This design was run with modified .lib files in place of the original ASAP7 PDK's. Gate delays, capacitances and power were changed (see the excerpt below), so these are not the results of the original ASAP7. The PDK's .lef, .gds and wire RC files are unchanged.

===== config.mk =====
export PLATFORM = asap7
export DESIGN_NAME = bus_initiator
export DESIGN_NICKNAME = d
export VERILOG_FILES = /design/src/rtl/bus_initiator.sv
export SDC_FILE = /design/constraint.sdc
export NUM_CORES = 1
export LEC_CHECK = 0
export BC_NLDM_LIB_FILES = /design/modified/asap7sc7p5t_AO_RVT_FF_nldm_211120.lib /design/modified/asap7sc7p5t_INVBUF_RVT_FF_nldm_220122.lib /design/modified/asap7sc7p5t_OA_RVT_FF_nldm_211120.lib /design/modified/asap7sc7p5t_SIMPLE_RVT_FF_nldm_211120.lib /design/modified/asap7sc7p5t_SEQ_RVT_FF_nldm_220123.lib
export BUFFER_PORTS_ARGS = -buffer_cell BUFx2_ASAP7_75t_R
export CORE_MARGIN = 1
export CORE_UTILIZATION = 52
export CORNER = BC
export DETAILED_ROUTE_END_ITERATION = 10
export GPL_TIMING_DRIVEN = 0
export PLACE_DENSITY_LB_ADDON = 0.2
export SKIP_LAST_GASP = 1
export SLEW_MARGIN = 25
export SYNTH_ARGS = -nofsm -noshare
export SYNTH_HDL_FRONTEND = slang
export SYNTH_SLANG_ARGS = --single-unit
export TNS_END_PERCENT = 1

===== constraint.sdc =====
# times in ps, capacitances in fF
create_clock -name i_sysclk -period 520 [get_ports i_sysclk]
set_clock_uncertainty 20 [all_clocks]
set_input_delay 104 -clock i_sysclk [delete_from_list [all_inputs] [get_ports i_sysclk]]
set_output_delay 104 -clock i_sysclk [all_outputs]
set_load 1 [all_outputs]

===== src/rtl/bus_initiator.sv =====
// bus_initiator: single-outstanding register-bus initiator.
// Accepts one command, drives the peripheral select phase until the
// peripheral acknowledges or the wait budget runs out, then returns a
// one-cycle response. It only goes back to idle once the acknowledge has dropped.
module bus_initiator #(
  parameter int TIMEOUT_CYCLES = 255
) (
  input  logic        i_sysclk,
  input  logic        i_sysrst,
  input  logic        i_cmd_valid,
  output logic        o_cmd_ready,
  input  logic        i_cmd_wr,
  input  logic [3:0]  i_cmd_addr,
  input  logic [15:0] i_cmd_data,
  output logic        o_bus_select,
  output logic        o_bus_wr,
  output logic [3:0]  o_reg_addr,
  output logic [15:0] o_bus_data,
  input  logic [15:0] i_bus_data,
  input  logic        i_bus_ack,
  output logic        o_rsp_valid,
  output logic [15:0] o_rsp_data,
  output logic        o_rsp_err
);

  // Wait budget in counter units; the counter starts at 0 in the first
  // select cycle, so the last allowed cycle is the one where cnt+1 hits it.
  localparam logic [15:0] TIMEOUT_LIM = 16'(TIMEOUT_CYCLES);

  typedef enum logic [1:0] {
    ST_IDLE    = 2'd0,
    ST_REQ     = 2'd1,
    ST_RELEASE = 2'd2
  } state_t;

  state_t      state_r, state_nxt_s;
  logic [15:0] wait_cnt_r, wait_cnt_nxt_s;

  logic        accept_s, ack_hit_s, timeout_s;

  logic        cmd_ready_r,  cmd_ready_s;
  logic        bus_select_r, bus_select_s;
  logic        bus_wr_r,     bus_wr_s;
  logic [3:0]  reg_addr_r,   reg_addr_s;
  logic [15:0] bus_data_r,   bus_data_s;
  logic        rsp_valid_r,  rsp_valid_s;
  logic [15:0] rsp_data_r,   rsp_data_s;
  logic        rsp_err_r,    rsp_err_s;

  // Transaction events: command handshake, acknowledge, and budget expiry (ack wins).
  always_comb begin
    accept_s  = (state_r == ST_IDLE) && i_cmd_valid;
    ack_hit_s = (state_r == ST_REQ) && i_bus_ack;
    timeout_s = (state_r == ST_REQ) && !i_bus_ack &&
                ((wait_cnt_r + 16'd1) == TIMEOUT_LIM);
  end

  // Next-state logic for IDLE -> REQ -> RELEASE -> IDLE.
  always_comb begin
    state_nxt_s = state_r;
    case (state_r)
      ST_IDLE: begin
        if (accept_s) state_nxt_s = ST_REQ;
        else          state_nxt_s = ST_IDLE;
      end
      ST_REQ: begin
        if (ack_hit_s || timeout_s) state_nxt_s = ST_RELEASE;
        else                        state_nxt_s = ST_REQ;
      end
      ST_RELEASE: begin
        if (i_bus_ack) state_nxt_s = ST_RELEASE;
        else           state_nxt_s = ST_IDLE;
      end
      default: state_nxt_s = ST_IDLE;
    endcase
  end

  // Next values of the registered outputs and the wait counter.
  always_comb begin
    cmd_ready_s  = (state_nxt_s == ST_IDLE);
    bus_select_s = (state_nxt_s == ST_REQ);
    rsp_valid_s  = ack_hit_s || timeout_s;

    if (accept_s) begin
      bus_wr_s       = i_cmd_wr;
      reg_addr_s     = i_cmd_addr;
      bus_data_s     = i_cmd_wr ? i_cmd_data : 16'h0000;
      wait_cnt_nxt_s = 16'd0;
    end else begin
      bus_wr_s       = (state_nxt_s == ST_REQ) ? bus_wr_r : 1'b0;
      reg_addr_s     = reg_addr_r;
      bus_data_s     = bus_data_r;
      if ((state_r == ST_REQ) && !i_bus_ack && !timeout_s) begin
        wait_cnt_nxt_s = wait_cnt_r + 16'd1;
      end else begin
        wait_cnt_nxt_s = wait_cnt_r;
      end
    end

    // bus_wr_r still carries the command direction while in REQ.
    if (ack_hit_s) begin
      rsp_data_s = bus_wr_r ? 16'h0000 : i_bus_data;
      rsp_err_s  = 1'b0;
    end else if (timeout_s) begin
      rsp_data_s = 16'h0000;
      rsp_err_s  = 1'b1;
    end else begin
      rsp_data_s = rsp_data_r;
      rsp_err_s  = rsp_err_r;
    end
  end

  // State, counter and output registers with synchronous reset.
  always_ff @(posedge i_sysclk) begin
    if (i_sysrst) begin
      state_r      <= ST_IDLE;
      wait_cnt_r   <= 16'd0;
      cmd_ready_r  <= 1'b1;
      bus_select_r <= 1'b0;
      bus_wr_r     <= 1'b0;
      reg_addr_r   <= 4'd0;
      bus_data_r   <= 16'h0000;
      rsp_valid_r  <= 1'b0;
      rsp_data_r   <= 16'h0000;
      rsp_err_r    <= 1'b0;
    end else begin
      state_r      <= state_nxt_s;
      wait_cnt_r   <= wait_cnt_nxt_s;
      cmd_ready_r  <= cmd_ready_s;
      bus_select_r <= bus_select_s;
      bus_wr_r     <= bus_wr_s;
      reg_addr_r   <= reg_addr_s;
      bus_data_r   <= bus_data_s;
      rsp_valid_r  <= rsp_valid_s;
      rsp_data_r   <= rsp_data_s;
      rsp_err_r    <= rsp_err_s;
    end
  end

  assign o_cmd_ready  = cmd_ready_r;
  assign o_bus_select = bus_select_r;
  assign o_bus_wr     = bus_wr_r;
  assign o_reg_addr   = reg_addr_r;
  assign o_bus_data   = bus_data_r;
  assign o_rsp_valid  = rsp_valid_r;
  assign o_rsp_data   = rsp_data_r;
  assign o_rsp_err    = rsp_err_r;

endmodule


===== asap7_excerpts/config.mk =====
# Excerpt of asap7/config.mk
# A value set with ?= is a default, which the design's own settings replace.
export DONT_USE_CELLS          = *x1p*_ASAP7* *xp*_ASAP7*
export DONT_USE_CELLS          += SDF* ICG*
export IO_PLACER_H             ?= M4
export IO_PLACER_V             ?= M5
export PLACE_DENSITY ?= 0.60
export MIN_ROUTING_LAYER       ?= M2
export MIN_CLK_ROUTING_LAYER   ?= M4
export MAX_ROUTING_LAYER       ?= M7

===== asap7_excerpts/tech.lef =====
# Excerpt of asap7/lef/asap7_tech_1x_201209.lef
LAYER M2
  TYPE ROUTING ;
  DIRECTION HORIZONTAL ;
  WIDTH 0.018 ;
  PITCH 0.045 0.036 ;
END M2
LAYER M3
  TYPE ROUTING ;
  DIRECTION VERTICAL ;
  PITCH 0.036 ;
  WIDTH 0.018 ;
END M3
LAYER M4
  TYPE ROUTING ;
  DIRECTION HORIZONTAL ;
  PITCH 0.048 ;
  WIDTH 0.024 ;
END M4
LAYER M5
  TYPE ROUTING ;
  DIRECTION VERTICAL ;
  PITCH 0.048 ;
  WIDTH 0.024 ;
END M5
LAYER M6
  TYPE ROUTING ;
  DIRECTION HORIZONTAL ;
  PITCH 0.064 ;
  WIDTH 0.032 ;
END M6
LAYER M7
  TYPE ROUTING ;
  DIRECTION VERTICAL ;
  PITCH 0.064 ;
  WIDTH 0.032 ;
  TYPE ROUTING ;
  DIRECTION VERTICAL ;
END M7
# Excerpt of asap7/lef/asap7sc7p5t_28_R_1x_220121a.lef
SITE asap7sc7p5t
  CLASS CORE ;
  SIZE 0.054 BY 0.270 ;
END asap7sc7p5t

===== asap7_excerpts/setRC.tcl =====
# Excerpt of asap7/setRC.tcl
# Resistance in kohm and capacitance in fF, per um of wire. Final timing uses extracted values instead.
set_layer_rc -layer M2 -resistance 4.62311E-02 -capacitance 1.84542E-01
set_layer_rc -layer M3 -resistance 3.63251E-02 -capacitance 1.53955E-01
set_layer_rc -layer M4 -resistance 2.03083E-02 -capacitance 1.89434E-01
set_layer_rc -layer M5 -resistance 1.93005E-02 -capacitance 1.71593E-01
set_layer_rc -layer M6 -resistance 1.18619E-02 -capacitance 1.76146E-01
set_layer_rc -layer M7 -resistance 1.25311E-02 -capacitance 1.47030E-01
set_wire_rc -signal -resistance 3.23151E-02 -capacitance 1.73323E-01
set_wire_rc -clock -resistance 5.13971E-02 -capacitance 1.44549E-01

===== asap7_excerpts/modified/cells.lib =====
/* modified .lib: these are not the original PDK's values */
/* An excerpt, not the whole library; the values are the modified ones that the flow read. Cells:
   for some kinds of gate, the type with the most instances after synthesis of run 1. Some cells of
   the worst setup path after layout of run 1 are included. Some of that path's arcs have their
   delay table, with only the index points near the path's slews and loads. Further tables are
   examples, with their first few index points only. Units and nominal conditions, the same in each
   file, are given once. Other cells, attributes and tables are omitted. */
/* /design/modified/asap7sc7p5t_AO_RVT_FF_nldm_211120.lib (modified) */
library (asap7sc7p5t_AO_RVT_FF_nldm_211120) {
  delay_model : table_lookup;
  capacitive_load_unit (1,ff);
  leakage_power_unit : "1pW";
  time_unit : "1ps";
  voltage_unit : "1V";
  nom_voltage : 0.77;
  lu_table_template (delay_template_7x7_x1) {
    variable_1 : input_net_transition;
    variable_2 : total_output_net_capacitance;
  }
  power_lut_template (power_template_7x7_x1) {
    variable_1 : input_transition_time;
    variable_2 : total_output_net_capacitance;
  }
  cell (AO31x2_ASAP7_75t_R) {
    area : 0.23328;
    pin (Y) {
      direction : output;
      function : "(A1 * A2 * A3) + (B)";
      max_capacitance : 92.16;
      timing () {
        related_pin : "A3";
        timing_sense : positive_unate;
        timing_type : combinational;
        cell_rise (delay_template_7x7_x1) {
          index_1 ("20, 40");
          index_2 ("5.76, 11.52, 23.04");
          values ( \
            "38.1521, 50.4307, 74.0863", \
            "41.0678, 53.4305, 77.1654" \
          );
        }
      }
    }
    pin (A1) {
      direction : input;
      capacitance : 1.16241;
    }
    pin (A2) {
      direction : input;
      capacitance : 1.08821;
    }
    pin (A3) {
      direction : input;
      capacitance : 1.07874;
    }
    pin (B) {
      direction : input;
      capacitance : 0.936213;
    }
  }
  cell (AO32x1_ASAP7_75t_R) {
    area : 0.11664;
    leakage_power () {
      value : 47.0086;
    }
    pin (Y) {
      direction : output;
      function : "(A1 * A2 * A3) + (B1 * B2)";
      max_capacitance : 46.08;
      internal_power () {
        related_pin : "B2";
        when : "(!A1 * !A2 * !A3 * B1)";
        rise_power (power_template_7x7_x1) {
          index_1 ("5, 10, 20");
          index_2 ("0.72, 1.44, 2.88");
          values ( \
            "0.0832813, 0.086311, 0.0897491", \
            "0.0809114, 0.0837293, 0.0871411", \
            "0.0785933, 0.0796205, 0.0834989" \
          );
        }
      }
    }
    pin (A1) {
      direction : input;
      capacitance : 0.522577;
    }
    pin (A2) {
      direction : input;
      capacitance : 0.441553;
    }
    pin (A3) {
      direction : input;
      capacitance : 0.486401;
    }
    pin (B1) {
      direction : input;
      capacitance : 0.456754;
    }
    pin (B2) {
      direction : input;
      capacitance : 0.416504;
    }
  }
}
/* /design/modified/asap7sc7p5t_INVBUF_RVT_FF_nldm_220122.lib (modified) */
library (asap7sc7p5t_INVBUF_RVT_FF_nldm_211120) {
  lu_table_template (delay_template_7x7_x1) {
    variable_1 : input_net_transition;
    variable_2 : total_output_net_capacitance;
  }
  power_lut_template (power_template_7x7_x1) {
    variable_1 : input_transition_time;
    variable_2 : total_output_net_capacitance;
  }
  cell (BUFx2_ASAP7_75t_R) {
    area : 0.0729;
    leakage_power () {
      value : 79.1505;
    }
    pin (Y) {
      direction : output;
      function : "A";
      max_capacitance : 92.16;
    }
    pin (A) {
      direction : input;
      capacitance : 0.54819;
    }
  }
  cell (BUFx6f_ASAP7_75t_R) {
    area : 0.1458;
    pin (Y) {
      direction : output;
      function : "A";
      max_capacitance : 184.32;
      timing () {
        related_pin : "A";
        timing_sense : positive_unate;
        timing_type : combinational;
        cell_rise (delay_template_7x7_x1) {
          index_1 ("10, 20, 40");
          index_2 ("5.76, 11.52, 23.04");
          values ( \
            "14.4453, 17.3573, 22.7503", \
            "17.0001, 19.9247, 25.3504", \
            "20.5212, 23.5191, 28.9429" \
          );
        }
      }
    }
    pin (A) {
      direction : input;
      capacitance : 1.2665;
    }
  }
  cell (INVx1_ASAP7_75t_R) {
    area : 0.04374;
    leakage_power () {
      value : 31.9639;
    }
    pin (Y) {
      direction : output;
      function : "!A";
      max_capacitance : 46.08;
      timing () {
        related_pin : "A";
        timing_sense : negative_unate;
        timing_type : combinational;
        cell_rise (delay_template_7x7_x1) {
          index_1 ("5, 10, 20");
          index_2 ("0.72, 1.44, 2.88");
          values ( \
            "8.39134, 11.582, 17.8299", \
            "10.7793, 14.299, 20.5188", \
            "14.1587, 18.834, 26.2011" \
          );
        }
      }
      internal_power () {
        related_pin : "A";
        rise_power (power_template_7x7_x1) {
          index_1 ("5, 10, 20");
          index_2 ("0.72, 1.44");
          values ( \
            "0.134258, 0.138273", \
            "0.129267, 0.131684", \
            "0.131011, 0.131955" \
          );
        }
      }
    }
    pin (A) {
      direction : input;
      capacitance : 0.540136;
    }
  }
}
/* /design/modified/asap7sc7p5t_OA_RVT_FF_nldm_211120.lib (modified) */
library (asap7sc7p5t_OA_RVT_FF_nldm_211120) {
  lu_table_template (delay_template_7x7_x1) {
    variable_1 : input_net_transition;
    variable_2 : total_output_net_capacitance;
  }
  cell (OAI21x1_ASAP7_75t_R) {
    area : 0.11664;
    leakage_power () {
      value : 60.4392;
    }
    pin (Y) {
      direction : output;
      function : "(!A1 * !A2) + (!B)";
      max_capacitance : 46.08;
      timing () {
        related_pin : "A1";
        timing_sense : negative_unate;
        timing_type : combinational;
        cell_rise (delay_template_7x7_x1) {
          index_1 ("5, 10");
          index_2 ("0.72, 1.44, 2.88");
          values ( \
            "8.08155, 10.1124, 14.0418", \
            "9.67729, 11.6763, 15.6177" \
          );
        }
      }
    }
    pin (A1) {
      direction : input;
      capacitance : 1.21443;
    }
    pin (A2) {
      direction : input;
      capacitance : 1.05734;
    }
    pin (B) {
      direction : input;
      capacitance : 1.35131;
    }
  }
}
/* /design/modified/asap7sc7p5t_SIMPLE_RVT_FF_nldm_211120.lib (modified) */
library (asap7sc7p5t_SIMPLE_RVT_FF_nldm_250407) {
  lu_table_template (delay_template_7x7) {
    variable_1 : input_net_transition;
    variable_2 : total_output_net_capacitance;
  }
  cell (AND3x1_ASAP7_75t_R) {
    area : 0.08748;
    cell_leakage_power : 36.7549;
    leakage_power () {
      value : 36.7549;
    }
    pin (Y) {
      direction : output;
      function : "(A * B * C)";
      max_capacitance : 46.08;
    }
    pin (A) {
      direction : input;
      capacitance : 0.535724;
    }
    pin (B) {
      direction : input;
      capacitance : 0.502207;
    }
    pin (C) {
      direction : input;
      capacitance : 0.529242;
    }
  }
  cell (AND5x1_ASAP7_75t_R) {
    area : 0.11664;
    pin (Y) {
      direction : output;
      function : "(A * B * C * D * E)";
      max_capacitance : 368.64;
      timing () {
        related_pin : "C";
        timing_sense : positive_unate;
        timing_type : combinational;
        cell_rise (delay_template_7x7) {
          index_1 ("10, 20, 40");
          index_2 ("5.76, 11.52");
          values ( \
            "63.0323, 86.4356", \
            "65.3272, 88.7196", \
            "69.5214, 92.9929" \
          );
        }
      }
    }
    pin (A) {
      direction : input;
      capacitance : 0.46394;
    }
    pin (B) {
      direction : input;
      capacitance : 0.427252;
    }
    pin (C) {
      direction : input;
      capacitance : 0.426093;
    }
    pin (D) {
      direction : input;
      capacitance : 0.425829;
    }
    pin (E) {
      direction : input;
      capacitance : 0.459532;
    }
  }
  cell (NAND2x1_ASAP7_75t_R) {
    area : 0.08748;
    cell_leakage_power : 51.8462;
    leakage_power () {
      value : 51.8462;
    }
    pin (Y) {
      direction : output;
      function : "(!A) + (!B)";
      max_capacitance : 46.08;
      timing () {
        related_pin : "A";
        timing_sense : negative_unate;
        timing_type : combinational;
        cell_rise (delay_template_7x7) {
          index_1 ("5, 10");
          index_2 ("0.72, 1.44, 2.88");
          values ( \
            "9.77122, 12.2941, 17.1981", \
            "11.8364, 14.3743, 19.3118" \
          );
        }
      }
    }
    pin (A) {
      direction : input;
      capacitance : 0.873974;
    }
    pin (B) {
      direction : input;
      capacitance : 0.875246;
    }
  }
  cell (NOR2x1_ASAP7_75t_R) {
    area : 0.08748;
    cell_leakage_power : 38.5332;
    leakage_power () {
      value : 38.5332;
    }
    pin (Y) {
      direction : output;
      function : "(!A * !B)";
      max_capacitance : 46.08;
      timing () {
        related_pin : "A";
        timing_sense : negative_unate;
        timing_type : combinational;
        cell_rise (delay_template_7x7) {
          index_1 ("5, 10, 20");
          index_2 ("0.72, 1.44");
          values ( \
            "7.07036, 9.03887", \
            "8.34035, 10.3717", \
            "9.97651, 12.3984" \
          );
        }
      }
    }
    pin (A) {
      direction : input;
      capacitance : 1.10033;
    }
    pin (B) {
      direction : input;
      capacitance : 1.11523;
    }
  }
  cell (OR3x1_ASAP7_75t_R) {
    area : 0.08748;
    cell_leakage_power : 38.5876;
    leakage_power () {
      value : 38.5876;
    }
    pin (Y) {
      direction : output;
      function : "(A) + (B) + (C)";
      max_capacitance : 46.08;
    }
    pin (A) {
      direction : input;
      capacitance : 0.568715;
    }
    pin (B) {
      direction : input;
      capacitance : 0.533473;
    }
    pin (C) {
      direction : input;
      capacitance : 0.562253;
    }
  }
  cell (OR4x1_ASAP7_75t_R) {
    area : 0.10206;
    pin (Y) {
      direction : output;
      function : "(A) + (B) + (C) + (D)";
      max_capacitance : 46.08;
      timing () {
        related_pin : "B";
        timing_sense : positive_unate;
        timing_type : combinational;
        cell_fall (delay_template_7x7) {
          index_1 ("40, 80");
          index_2 ("0.72, 1.44, 2.88");
          values ( \
            "40.7992, 44.7625, 51.1124", \
            "48.8845, 52.9283, 59.4369" \
          );
        }
      }
    }
    pin (A) {
      direction : input;
      capacitance : 0.571529;
    }
    pin (B) {
      direction : input;
      capacitance : 0.533871;
    }
    pin (C) {
      direction : input;
      capacitance : 0.532731;
    }
    pin (D) {
      direction : input;
      capacitance : 0.548485;
    }
  }
  cell (XNOR2x2_ASAP7_75t_R) {
    area : 0.16038;
    cell_leakage_power : 103.425;
    leakage_power () {
      value : 103.425;
    }
    pin (Y) {
      direction : output;
      function : "(A * B) + (!A * !B)";
      max_capacitance : 92.16;
      timing () {
        related_pin : "B";
        timing_sense : non_unate;
        timing_type : combinational;
        cell_rise (delay_template_7x7) {
          index_1 ("20, 40");
          index_2 ("1.44, 2.88");
          values ( \
            "44.6196, 48.764", \
            "51.2107, 55.3593" \
          );
        }
      }
    }
    pin (A) {
      direction : input;
      capacitance : 0.984838;
    }
    pin (B) {
      direction : input;
      capacitance : 0.923049;
    }
  }
}
/* /design/modified/asap7sc7p5t_SEQ_RVT_FF_nldm_220123.lib (modified) */
library (asap7sc7p5t_SEQ_RVT_FF_nldm_220123) {
  lu_table_template (delay_template_7x7) {
    variable_1 : input_net_transition;
    variable_2 : total_output_net_capacitance;
  }
  power_lut_template (passive_power_template_7x1) {
    variable_1 : input_transition_time;
  }
  cell (DFFHQNx1_ASAP7_75t_R) {
    area : 0.2916;
    leakage_power () {
      value : 103.982;
    }
    pin (QN) {
      direction : output;
      function : "IQN";
      max_capacitance : 46.08;
      timing () {
        related_pin : "CLK";
        timing_sense : non_unate;
        timing_type : rising_edge;
        cell_fall (delay_template_7x7) {
          index_1 ("10, 20");
          index_2 ("2.88, 5.76, 11.52");
          values ( \
            "64.6425, 77.931, 100.075", \
            "68.7074, 82.0002, 104.19" \
          );
        }
      }
    }
    pin (CLK) {
      direction : input;
      capacitance : 0.448929;
      internal_power () {
        when : "(!D * !QN)";
        fall_power (passive_power_template_7x1) {
          index_1 ("5, 10");
          values ( \
            "0.423364, 0.419947" \
          );
        }
      }
    }
    pin (D) {
      direction : input;
      capacitance : 0.534361;
    }
    ff (IQN,IQNN) {
      clocked_on : "CLK";
      next_state : "!D";
    }
  }
}

Results with the modified .lib:
# --- Use of the excerpt's cells after synthesis of run 1 ---
synth_cell_usage:
  columns: ["lib_cell", "count", "area_um2"]
  rows:
  - ["DFFHQNx1", 58, 16.913]
  - ["INVx1", 49, 2.143]
  - ["AO32x1", 25, 2.916]
  - ["OR3x1", 16, 1.400]
  - ["BUFx2", 13, 0.948]
  - ["AND3x1", 11, 0.962]
  - ["OAI21x1", 8, 0.933]
  - ["NOR2x1", 8, 0.700]
  - ["NAND2x1", 6, 0.525]
  - ["XNOR2x2", 4, 0.642]
  - ["OR4x1", 4, 0.408]
  - ["BUFx6f", 3, 0.437]
  - ["AO31x2", 2, 0.467]
  - ["AND5x1", 2, 0.233]
  - ["types not in the excerpt (20)", 49, 5.759]
  - ["all cells", 258, 35.386]

# --- Cell delays on the worst setup path of the routed design of run 1 ---
# Loads are pin plus wire capacitance. Wire resistance can move a delay away from a plain table lookup.
layout_launch:
  kind: "register to register"
  launch_clock_arrival_ps: 42.0
layout_path_arcs:
  columns: ["lib_cell", "arc", "edges", "wire_delay_in_ps", "in_slew_ps", "load_fF", "cell_delay_ps", "out_arrival_ps"]
  rows:
  - ["DFFHQNx1", "CLK->QN", "rise->fall", 0.0, 19.9, 5.20, 79.1, 121.1]
  - ["OR4x1", "B->Y", "fall->fall", 0.4, 55.6, 0.71, 43.9, 165.5]
  - ["BUFx3", "A->Y", "fall->fall", 0.1, 14.1, 6.68, 19.7, 185.2]
  - ["OR3x1", "B->Y", "fall->fall", 1.1, 15.6, 4.19, 41.9, 228.2]
  - ["XNOR2x2", "B->Y", "fall->rise", 0.4, 35.3, 0.64, 47.4, 276.0]
  - ["AND5x1", "C->Y", "rise->rise", 0.1, 13.2, 2.30, 49.6, 325.7]
  - ["AO31x2", "A3->Y", "rise->rise", 0.1, 31.1, 5.98, 40.0, 365.8]
  - ["BUFx6f", "A->Y", "rise->rise", 0.5, 35.9, 10.66, 21.7, 388.0]
  - ["AO21x1", "A2->Y", "rise->rise", 0.5, 15.8, 0.50, 22.1, 410.5]
  - ["AND2x2", "B->Y", "rise->rise", 0.0, 10.4, 0.62, 21.6, 432.1]
layout_capture:
  arrival_time_ps: 432.1
  required_ps: 532.2
  path_slack_ps: 100.1

Results with the modified .lib:
==> summary.txt, run 1 <==
gp weighted congestion -> 0.519
post-synthesis cell type count -> 34
1st-pass router iterations -> 4
total CTS buffers -> 9
CP max FO -> 10
Post-CTS Setup Inserts -> 0
maximum clock frequency -> 2380 MHz
Starting Density -> 53.2%
synthesized area per cell -> 0.137 um^2
Fin. Hold Viols -> 0
final setup fails -> 0
worst skew pair latency -> 42 ps
H-tree level count -> 3
# hold bufs at CTS -> 0
YS warnings -> 1
cts repair resizes -> 0
HPWL Detailed -> 525 um
Reg clk slew, reported paths -> 20 ps
total die area -> 105 um^2
Vias -> 2608
post-synthesis sequential area ratio -> 47.8%
Num Clock Sinks -> 58
area grow syn2layout -> 25.9%
largest net degree at the start of global routing -> 11
HP Class -> reg -> reg
CP Capture Type -> register
Slew @ Worst Pin -> 59.5 ps
placed cells -> 398
crit path DAT -> 432 ps
fillers -> 371
Slew Viols, Final -> 0
RSZ-0062 raised after global routing -> no
M2 WL -> 239 um
grt ovf -> 0
die height -> 10.2 um
VDD IR max -> 0.00156 V
CP max stage cell -> DFFHQNx1
Pwr Density -> 5510 nW/um^2
Final #Nets -> 390
vias in the first global route -> 2459
CP Launch Type -> register
port buffer count -> 80
# rows -> 30
core area -> 66.5 um^2
Die Wd -> 10.2 um
clk root buf -> BUFx2
CP Cell Sequence -> OR4x1, BUFx3, OR3x1, XNOR2x2, AND5x1, AO31x2, BUFx6f, AO21x1, AND2x2
Non-Filler Instances -> 414
CTS tree -> built
Synth Register Bits -> 58
GR Util All Layers -> 8.30%
outcome -> complete, no violations
first-pass GRT wire length -> 1090 um
Antenna Diode Count -> 0
Top delay family on crit path -> simple AND/OR/NAND/NOR gates
Tmin final -> 420 ps
Cells after Synth -> 258
Final ANT Viol Nets -> 0
Crit Path Category -> reg -> reg
Rel. slew slack -> 81.4%
DRC -> 0
Leakage -> 19.9 nW
share of layout cells above drive strength 1 -> 42.7%
crit path buf inv count -> 2
Netlist Area Pre-Place -> 35.4 um^2
Final period util -> 80.8%
DR WL/cell -> 1.63 um
Setup TNS -> 0 ps
WP data required -> 532 ps
DRT iter0 DRCs -> 66
Max stage delay on crit path -> 79 ps
WL M4 -> 85 um
max_cap viols -> 0
vias per cell -> 6.30
DRT Wirelength -> 674 um
Post-Syn Nets -> 299
M3 WL -> 287 um
maximum root-to-sink buffer count -> 2
Ports -> 82
-- worst min-delay path, delay by kind of cell (launching register included) --
family / cells / cell delay, ps
flops: 1 / 61
simple gates: 2 / 25
-- stage by stage --
stage	cell area [um^2]	power, W	hold slack, ps	worst slack (ps)	util [%]
final	44.5	0.000246	45.9	100	67.0
after global routing	44.5	0.000255	47.6	89.9	67.0
after CTS	44.5	0.000247	46.0	99.5	67.0
after floorplan	35.4	0.000127	39.7	113	-
after detailed placement	43.0	0.000141	45.2	95.0	64.6
after global placement	43.0	0.000140	43.6	95.8	64.6
-- where the power goes --
| part | switching (W) | total [W] | internal, W | leakage, nW |
|---|---|---|---|---|
| clock | 0.0000569 | 0.000109 | 0.0000522 | 1.09 |
| sequential | 0.00000193 | 0.000104 | 0.000102 | 6.55 |
| combinational | 0.0000174 | 0.0000328 | 0.0000154 | 12.3 |
-- cells in the mapped netlist (all sizes together) --
library cell | number | area [um^2]
NAND3 | 2 | 0.321
NOR3 | 1 | 0.160
XOR2 | 3 | 0.496
OA211 | 5 | 0.583
AOI211 | 1 | 0.175
OR4 | 5 | 0.525
OR3 | 16 | 1.40
AND5 | 2 | 0.233
AO32 | 33 | 3.97
NAND2 | 6 | 0.525
AO31 | 2 | 0.467
DFFHQN | 58 | 16.9
INV | 50 | 2.20
AO21 | 4 | 0.350
OR2 | 7 | 0.612
OA21 | 1 | 0.102
AND3 | 12 | 1.06
AND4 | 1 | 0.102
OAI21 | 8 | 0.933
AND2 | 6 | 0.583
BUF | 17 | 1.47
OA31 | 1 | 0.219
AOI21 | 4 | 0.467
NOR2 | 8 | 0.700
XNOR2 | 5 | 0.816
-- logic make-up (layout without fill, tap and decap cells) --
group / after synthesis / count (layout) / share of synthesized area [%]
AO/OA/AOI/OAI: 59 / 59 / 20.5
buffers and inverters: 67 / 163 / 10.4
XOR/XNOR: 8 / 8 / 3.71
flip-flops: 58 / 58 / 47.8
AND/OR/NAND/NOR: 66 / 66 / 17.6
-- final cells by class --
type | count | area, um^2 | area share [%]
buffer | 17 | 1.47 | 3.31
clock buffer | 12 | 1.30 | 2.91
clock inverter | 4 | 0.277 | 0.622
inverter | 50 | 2.20 | 4.94
multi-input combinational | 133 | 14.8 | 33.2
sequential | 58 | 16.9 | 38.0
tap | 60 | 1.75 | 3.93
timing repair buffer | 80 | 5.83 | 13.1
-- cells in the final DEF (no fill, tap or decap), types with 2 or more instances in the layout --
cell      synthesis  layout
XNOR2x2           4       4
DFFHQNx1         58      58
NOR2x1            8       8
AND5x1            2       2
AOI21x1           4       4
AO21x1            4       4
AO31x2            2       2
AND2x2            5       5
OAI21x1           8       8
XOR2x2            2       2
OR2x2             7       7
OR3x1            16      16
BUFx2            13     102
AND3x1           11      11
INVx1            49      50
NAND2x1           6       6
AO32x1           25      25
OR4x1             4       4
OA211x2           5       5
NAND3x1           2       2
BUFx6f            3       3
INVx3             0       2
BUFx12            0       2
AO32x2            8       8
-- sequential cells by signal, indices dropped and copies added, names as in the netlist --
name         flops
o_cmd_ready      1
o_bus_wr         1
o_bus_data      16
wait_cnt_r      16
o_reg_addr       4
o_rsp_err        1
o_rsp_data      16
state_r          2
o_rsp_valid      1
-- worst paths after layout --
kind,start,endpoint,slack [ps],cells after the start
hold reg to reg,o_bus_wr,o_bus_wr,46,2
setup / recovery,wait_cnt_r[5],wait_cnt_r[15],100,9
setup reg to reg,wait_cnt_r[5],wait_cnt_r[15],100,9
hold / removal,o_bus_wr,o_bus_wr,46,2
-- layer usage --
layer	track usage, %	share of wire [%]	up-vias
M3	14.7	43	156
M5	5.43	9.1	2
M1	-	-	1073
M4	2.87	13	65
M2	18.1	35	1312
M7	0	0	-
M6	0	0	0
Power figures use the tool's default switching activity.
==> run 2: changes to the inputs <==
--- a/config.mk
+++ b/config.mk
@@ -8,7 +8,7 @@
 export BC_NLDM_LIB_FILES = /design/modified/asap7sc7p5t_AO_RVT_FF_nldm_211120.lib /design/modified/asap7sc7p5t_INVBUF_RVT_FF_nldm_220122.lib /design/modified/asap7sc7p5t_OA_RVT_FF_nldm_211120.lib /design/modified/asap7sc7p5t_SIMPLE_RVT_FF_nldm_211120.lib /design/modified/asap7sc7p5t_SEQ_RVT_FF_nldm_220123.lib
 export BUFFER_PORTS_ARGS = -buffer_cell BUFx2_ASAP7_75t_R
 export CORE_MARGIN = 1
-export CORE_UTILIZATION = 52
+export CORE_UTILIZATION = 47
 export CORNER = BC
 export DETAILED_ROUTE_END_ITERATION = 10
 export GPL_TIMING_DRIVEN = 0
==> constraint.sdc (replaced) <==
# times in ps, capacitances in fF
create_clock -name i_sysclk -period 361 [get_ports i_sysclk]
set_clock_uncertainty 20 [all_clocks]
set_input_delay 72.2 -clock i_sysclk [delete_from_list [all_inputs] [get_ports i_sysclk]]
set_output_delay 72.2 -clock i_sysclk [all_outputs]
set_load 1 [all_outputs]
Results with the modified .lib:
==> run 2 against run 1 <==
Cell area rose by 3.8%. First-iteration DRC count rose by 29%. The flow now finishes with violations (negative setup slack). Count of clock-buffer cells in the layout rose by 1. Combinational power rose by 51%. Flip-flop and latch count did not move. Die area rose by 8.5%. Sequential power rose by 43%. Final cell count rose by 3.6%. Fmax rose by 9.7%. Register-to-register slack got worse by 120 ps.
==> summary.txt, run 2 (synthesized netlist as in run 1, its figures left out) <==
total die area -> 114 um^2 (+8.5%)
vias per cell -> 6.21 (-1.4%)
Final #Nets -> 405 (+3.8%)
most common cell after layout, fill and taps aside -> BUFx2
total CTS buffers -> 9 (unchanged)
share of layout cells above drive strength 1 -> 46.0% (+3.4 points)
area grow syn2layout -> 30.7%
most frequent cells in the layout -> 101 x BUFx2, 56 x DFFHQNx1, 49 x INVx1
M2 usage -> 17.9% (-0.25 points)
largest net degree at the start of global routing -> 11 (unchanged)
VDD IR max -> 0.00158 V (+1.3%)
design area -> 46.2 um^2 (+3.8%)
Slew Viols, Final -> 0 (unchanged)
# rows -> 31 (+3.3%)
DRC -> 0 (unchanged)
final setup fails -> 25 (+25)
GR Util All Layers -> 7.84% (-0.46 points)
grt ovf -> 0 (unchanged)
crit path DAT -> 392 ps (-41 ps)
CP Capture Type -> register
DRT iter0 DRCs -> 85 (+29%)
Antenna Diode Count -> 0 (unchanged)
crit path launch -> wait_cnt_r[8]
vias in the first global route -> 2508 (+2.0%)
DP Area -> 43.2 um^2 (+0.64%)
Vias -> 2664 (+2.1%)
Num Clock Sinks -> 58 (unchanged)
routing usage on M3 -> 13.5% (-1.3 points)
Fin. Hold Viols -> 0 (unchanged)
HPWL Detailed -> 515 um (-1.9%)
CP Launch Type -> register
Final ANT Viol Nets -> 0 (unchanged)
CTS tree -> built
Final WS setup -> -21.8 ps (-122 ps)
HP Class -> in -> reg
CP Cell Sequence -> OR3x1, OR4x2, NOR2x1, XNOR2x2, AO31x2, BUFx6f, BUFx3, OAI21x1, AND3x1
Crit Path Category -> reg -> reg
fillers -> 413 (+11%)
worst skew pair latency -> 43 ps (about the same)
max_cap viols -> 0 (unchanged)
M4 usage -> 3.61% (+0.74 points)
Pwr Density -> 7760 nW/um^2 (+41%)
RSZ-0062 raised after global routing -> yes
Final period util -> 106% (+25 points)
worst flop-to-flop path startpoint -> wait_cnt_r[8]
port buffer count -> 80 (unchanged)
WP data required -> 370 ps (-162 ps)
Leakage -> 22.3 nW (+12%)
Slew @ Worst Pin -> 59.9 ps (+0.432 ps)
gp weighted congestion -> 0.513 (-1.1%)
first-pass GRT wire length -> 1130 um (+3.5%)
DRT Wirelength -> 695 um (+3.1%)
core area -> 72.3 um^2 (+8.8%)
DR WL/cell -> 1.62 um (-0.49%)
FF/Latch Area -> 16.9 um^2 (+0.17%)
H-tree level count -> 3 (unchanged)
Rel. slew slack -> 81.3% (-0.13 points)
clk root buf -> BUFx2
1st-pass router iterations -> 4 (unchanged)
GR peak layer -> M2
die height -> 10.7 um (+4.2%)
Starting Density -> 48.9% (-4.3 points)
Reg clk slew, reported paths -> 20 ps (about the same)
Die Wd -> 10.7 um (+4.2%)
maximum clock frequency -> 2610 MHz (+9.7%)
Tmin final -> 383 ps (-37.1 ps)
failing checks -> negative setup slack
placed cells -> 400 (+0.50%)
Non-Filler Instances -> 429 (+3.6%)
maximum root-to-sink buffer count -> 2 (unchanged)
CP max stage cell -> DFFHQNx1
Ports -> 82 (unchanged)
CP max FO -> 8 (-2)
outcome -> complete, but fails checks
Max stage delay on crit path -> 77 ps (-3 ps)
multi-input logic area -> 15.0 um^2 (+1.3%)
HP Start -> i_sysrst
run 2: final timing paths:
path	to	slack, ps	cells past startpoint
worst max-delay path	wait_cnt_r[11]	-22	9
worst min-delay path	o_rsp_valid	16	2
worst max register to register	wait_cnt_r[11]	-22	9
worst min register to register	o_rsp_err	43	1
run 2: repair_timing:
item | in CTS | in global routing
setup buffers | 13 | 2
hold buffers | 0 | 0
pin swaps | 6 | 2
gates resized for setup | 1 | 0
endpoints found under the setup margin | 28 | 27
run 2: power breakdown:
group | switching [W] | internal [W] | total, W
clock | 0.0000773 | 0.0000826 | 0.000160
combinational | 0.0000257 | 0.0000237 | 0.0000494
sequential | 0.00000257 | 0.000147 | 0.000149
total | 0.000106 | 0.000253 | 0.000359
run 2: metal layers:
layer  vias to the layer above  wire length [um]
M3                         137               295
M4                          49                69
M2                        1378               280
M6                           0                 0
M5                           0                50
M1                        1100                 -
M7                           -                 0
run 2: cell type report:
class | instances | share of cell area, %
Sequential cell | 58 | 36.6
Clock buffer | 13 | 3.19
Clock inverter | 1 | 0.158
Tap cell | 62 | 3.91
Inverter | 50 | 4.76
Multi-Input combinational cell | 133 | 32.4
Buffer | 17 | 3.22
Timing Repair Buffer | 95 | 15.7
run 2: through the flow:
stage / TNS [ps] / total power [W] / util, % / hold slack, ps / worst slack, ps
2_1_floorplan: -635 / 0.000182 / - / 39.7 / -33.4
3_3_place_gp: -1027 / 0.000202 / 59.8 / 41.7 / -47.9
3_5_place_dp: -1082 / 0.000202 / 59.8 / 43.2 / -50.0
4_1_cts: -305 / 0.000361 / 63.7 / 15.5 / -21.4
5_1_grt: -551 / 0.000372 / 63.9 / 14.1 / -30.8
6_report: -319 / 0.000359 / 63.9 / 16.5 / -21.8
run 2: worst max-delay path, delay by kind of cell (launching register included):
family,cells,cell delay [ps]
buf+inv,2,34
flops,1,77
simple gates,4,136
compound gates,2,44
xor+xnor,1,56
==> run 3: changes to the inputs <==
--- a/config.mk
+++ b/config.mk
@@ -11,7 +11,6 @@
 export CORE_UTILIZATION = 47
 export CORNER = BC
 export DETAILED_ROUTE_END_ITERATION = 10
-export GPL_TIMING_DRIVEN = 0
 export PLACE_DENSITY_LB_ADDON = 0.2
 export SKIP_LAST_GASP = 1
 export SLEW_MARGIN = 25
Results with the modified .lib:
==> run 3 against run 2 <==
The run still ends with negative setup slack unresolved. Flip-flop and latch count did not move. Count of clock-buffer cells in the layout unchanged. Power is 3.6% higher. Worst hold slack got worse by 0.64 ps. Cell area up 0.57%. Setup slack better by 11 ps. Core utilization rose by 0.36 points. Wire length increased by 1.3%. Clock power is 9% higher. Combinational power decreased by 0.8%. First-iteration DRC count is 60% lower. Final cell count rose by 0.70%. Critical endpoint is now wait_cnt_r[10]. Highest routed layer unchanged.
==> summary.txt, run 3 (synthesized netlist as in run 1, its figures left out) <==
outcome -> complete, but fails checks
failing checks -> negative setup slack
maximum clock frequency -> 2690 MHz (+2.8%)
Slew Viols, Final -> 0 (unchanged)
CP max stage cell -> DFFHQNx1
final setup fails -> 24 (-4.0%)
largest net degree at the start of global routing -> 24 (+13)
DRT Wirelength -> 704 um (+1.3%)
area grow syn2layout -> 31.4%
grt ovf -> 0 (unchanged)
worst skew pair latency -> 43 ps (about the same)
Max stage delay on crit path -> 60 ps (-16 ps)
Antenna Diode Count -> 0 (unchanged)
Starting Density -> 48.9% (unchanged)
Rel. slew slack -> 67.2% (-14 points)
Ports -> 82 (unchanged)
die height -> 10.7 um (unchanged)
max_cap viols -> 0 (unchanged)
Leakage -> 22.7 nW (+1.8%)
RSZ-0062 raised after global routing -> yes
Final #Nets -> 406 (+0.25%)
HP Class -> in -> reg
core area -> 72.3 um^2 (unchanged)
share of layout cells above drive strength 1 -> 45.9% (-0.10 points)
Setup TNS -> -131 ps (+188 ps)
CP Capture Type -> register
vias in the first global route -> 2570 (+2.5%)
DRT iter0 DRCs -> 34 (-60%)
DRC -> 0 (unchanged)
VDD IR max -> 0.00198 V (+25%)
1st-pass router iterations -> 2 (-2)
DR WL/cell -> 1.63 um (+0.59%)
total die area -> 114 um^2 (unchanged)
# rows -> 31 (unchanged)
maximum root-to-sink buffer count -> 2 (unchanged)
Final WS setup -> -11.2 ps (+10.6 ps)
Fin. Hold Viols -> 0 (unchanged)
crit path DAT -> 379 ps (-13 ps)
CP max FO -> 6 (-2)
WP data required -> 368 ps (-2 ps)
Crit Path Category -> reg -> reg
gp weighted congestion -> 0.503 (-2.0%)
port buffer count -> 81 (+1.3%)
CP Launch Type -> register
H-tree level count -> 3 (unchanged)
GR Util All Layers -> 7.84% (about the same)
Final period util -> 103% (-2.9 points)
HPWL Detailed -> 529 um (+2.8%)
total CTS buffers -> 9 (unchanged)
vias per cell -> 6.18 (-0.43%)
design area -> 46.5 um^2 (+0.57%)
Non-Filler Instances -> 432 (+0.70%)
Num Clock Sinks -> 58 (unchanged)
placed cells -> 413 (+3.3%)
most common cell after layout, fill and taps aside -> BUFx2
CP Cell Sequence -> OR4x1, OR4x2, NOR2x1, XNOR2x2, AO31x2, BUFx3, OR3x1, AOI21x1
DP Area -> 44.4 um^2 (+2.7%)
Vias -> 2671 (+0.26%)
Die Wd -> 10.7 um (unchanged)
post-route core utilization -> 64.3% (+0.36 points)
Tmin final -> 372 ps (-10.6 ps)
Pwr Density -> 7990 nW/um^2 (+3.0%)
clk root buf -> BUFx2
Reg clk slew, reported paths -> 21 ps (about the same)
CTS tree -> built
Final ANT Viol Nets -> 0 (unchanged)
first-pass GRT wire length -> 1150 um (+1.5%)
Slew @ Worst Pin -> 105 ps (+45.1 ps)
most frequent cells in the layout -> 90 x BUFx2, 57 x DFFHQNx1, 50 x INVx1
[run 3: cell count changes in the layout (fill, tap and decap cells not counted), sizes merged]
cell,delta
INV,+2
BUF,+1
[run 3: worst max-delay path: cells and delay by family, from the launching register on]
family,cells,cell delay [ps]
DFF,1,60
xor gates and xnor gates,1,56
AOI/OAI and AO/OA,2,49
buffers and inverters,1,21
and+or+nand+nor,4,148
[run 3: final timing paths]
| check | start | to | slack [ps] | cells after the start |
|---|---|---|---|---|
| worst min-delay path | i_sysrst | o_rsp_valid | 16 | 2 |
| worst min register to register | o_rsp_err | o_rsp_err | 43 | 1 |
| worst max-delay path | wait_cnt_r[3] | wait_cnt_r[10] | -11 | 8 |
| worst max register to register | wait_cnt_r[3] | wait_cnt_r[10] | -11 | 8 |
[run 3: per-layer routing]
| metal | track usage, % | up-vias | routed length (um) |
|---|---|---|---|
| M7 | 0 | - | 0 |
| M6 | 0 | 0 | 0 |
| M2 | 17.5 | 1368 | 275 |
| M1 | - | 1104 | - |
| M5 | 4.09 | 0 | 52 |
| M4 | 3.14 | 54 | 72 |
| M3 | 14.0 | 145 | 303 |
[run 3: timing repair]
| action | CTS | global route |
|---|---|---|
| cloned | 0 | 0 |
| hold endpoints to repair | 0 | 0 |
| hold buffers | 0 | 0 |
| setup endpoints to repair | 23 | 25 |
| pin swaps | 6 | 4 |
| setup buffers | 3 | 0 |
| resized for setup | 0 | 0 |
[run 3: layout make-up]
class	count	area, um^2
fill	400	25.8
sequential	58	16.9
multi-input combinational	133	15.0
timing repair buffer	113	8.82
inverter	50	2.20
tap	62	1.81
clock buffer	13	1.53
clock inverter	3	0.219
[run 3: report_power, final]
group / total [W] / internal [W] / switching, W / leakage [nW]
Combinational: 0.0000490 / 0.0000235 / 0.0000255 / 14.9
Clock: 0.000174 / 0.0000902 / 0.0000835 / 1.26
Sequential: 0.000149 / 0.000146 / 0.00000236 / 6.58
[run 3: per-stage QoR]
step	setup WS (ps)	hold WS (ps)	power [W]
floorplan	-33.4	39.7	0.000182
global placement	-10.4	41.9	0.000203
detailed placement	-13.0	43.5	0.000203
CTS	-11.3	15.8	0.000373
global route	-18.7	13.8	0.000384
finish	-11.2	15.8	0.000371
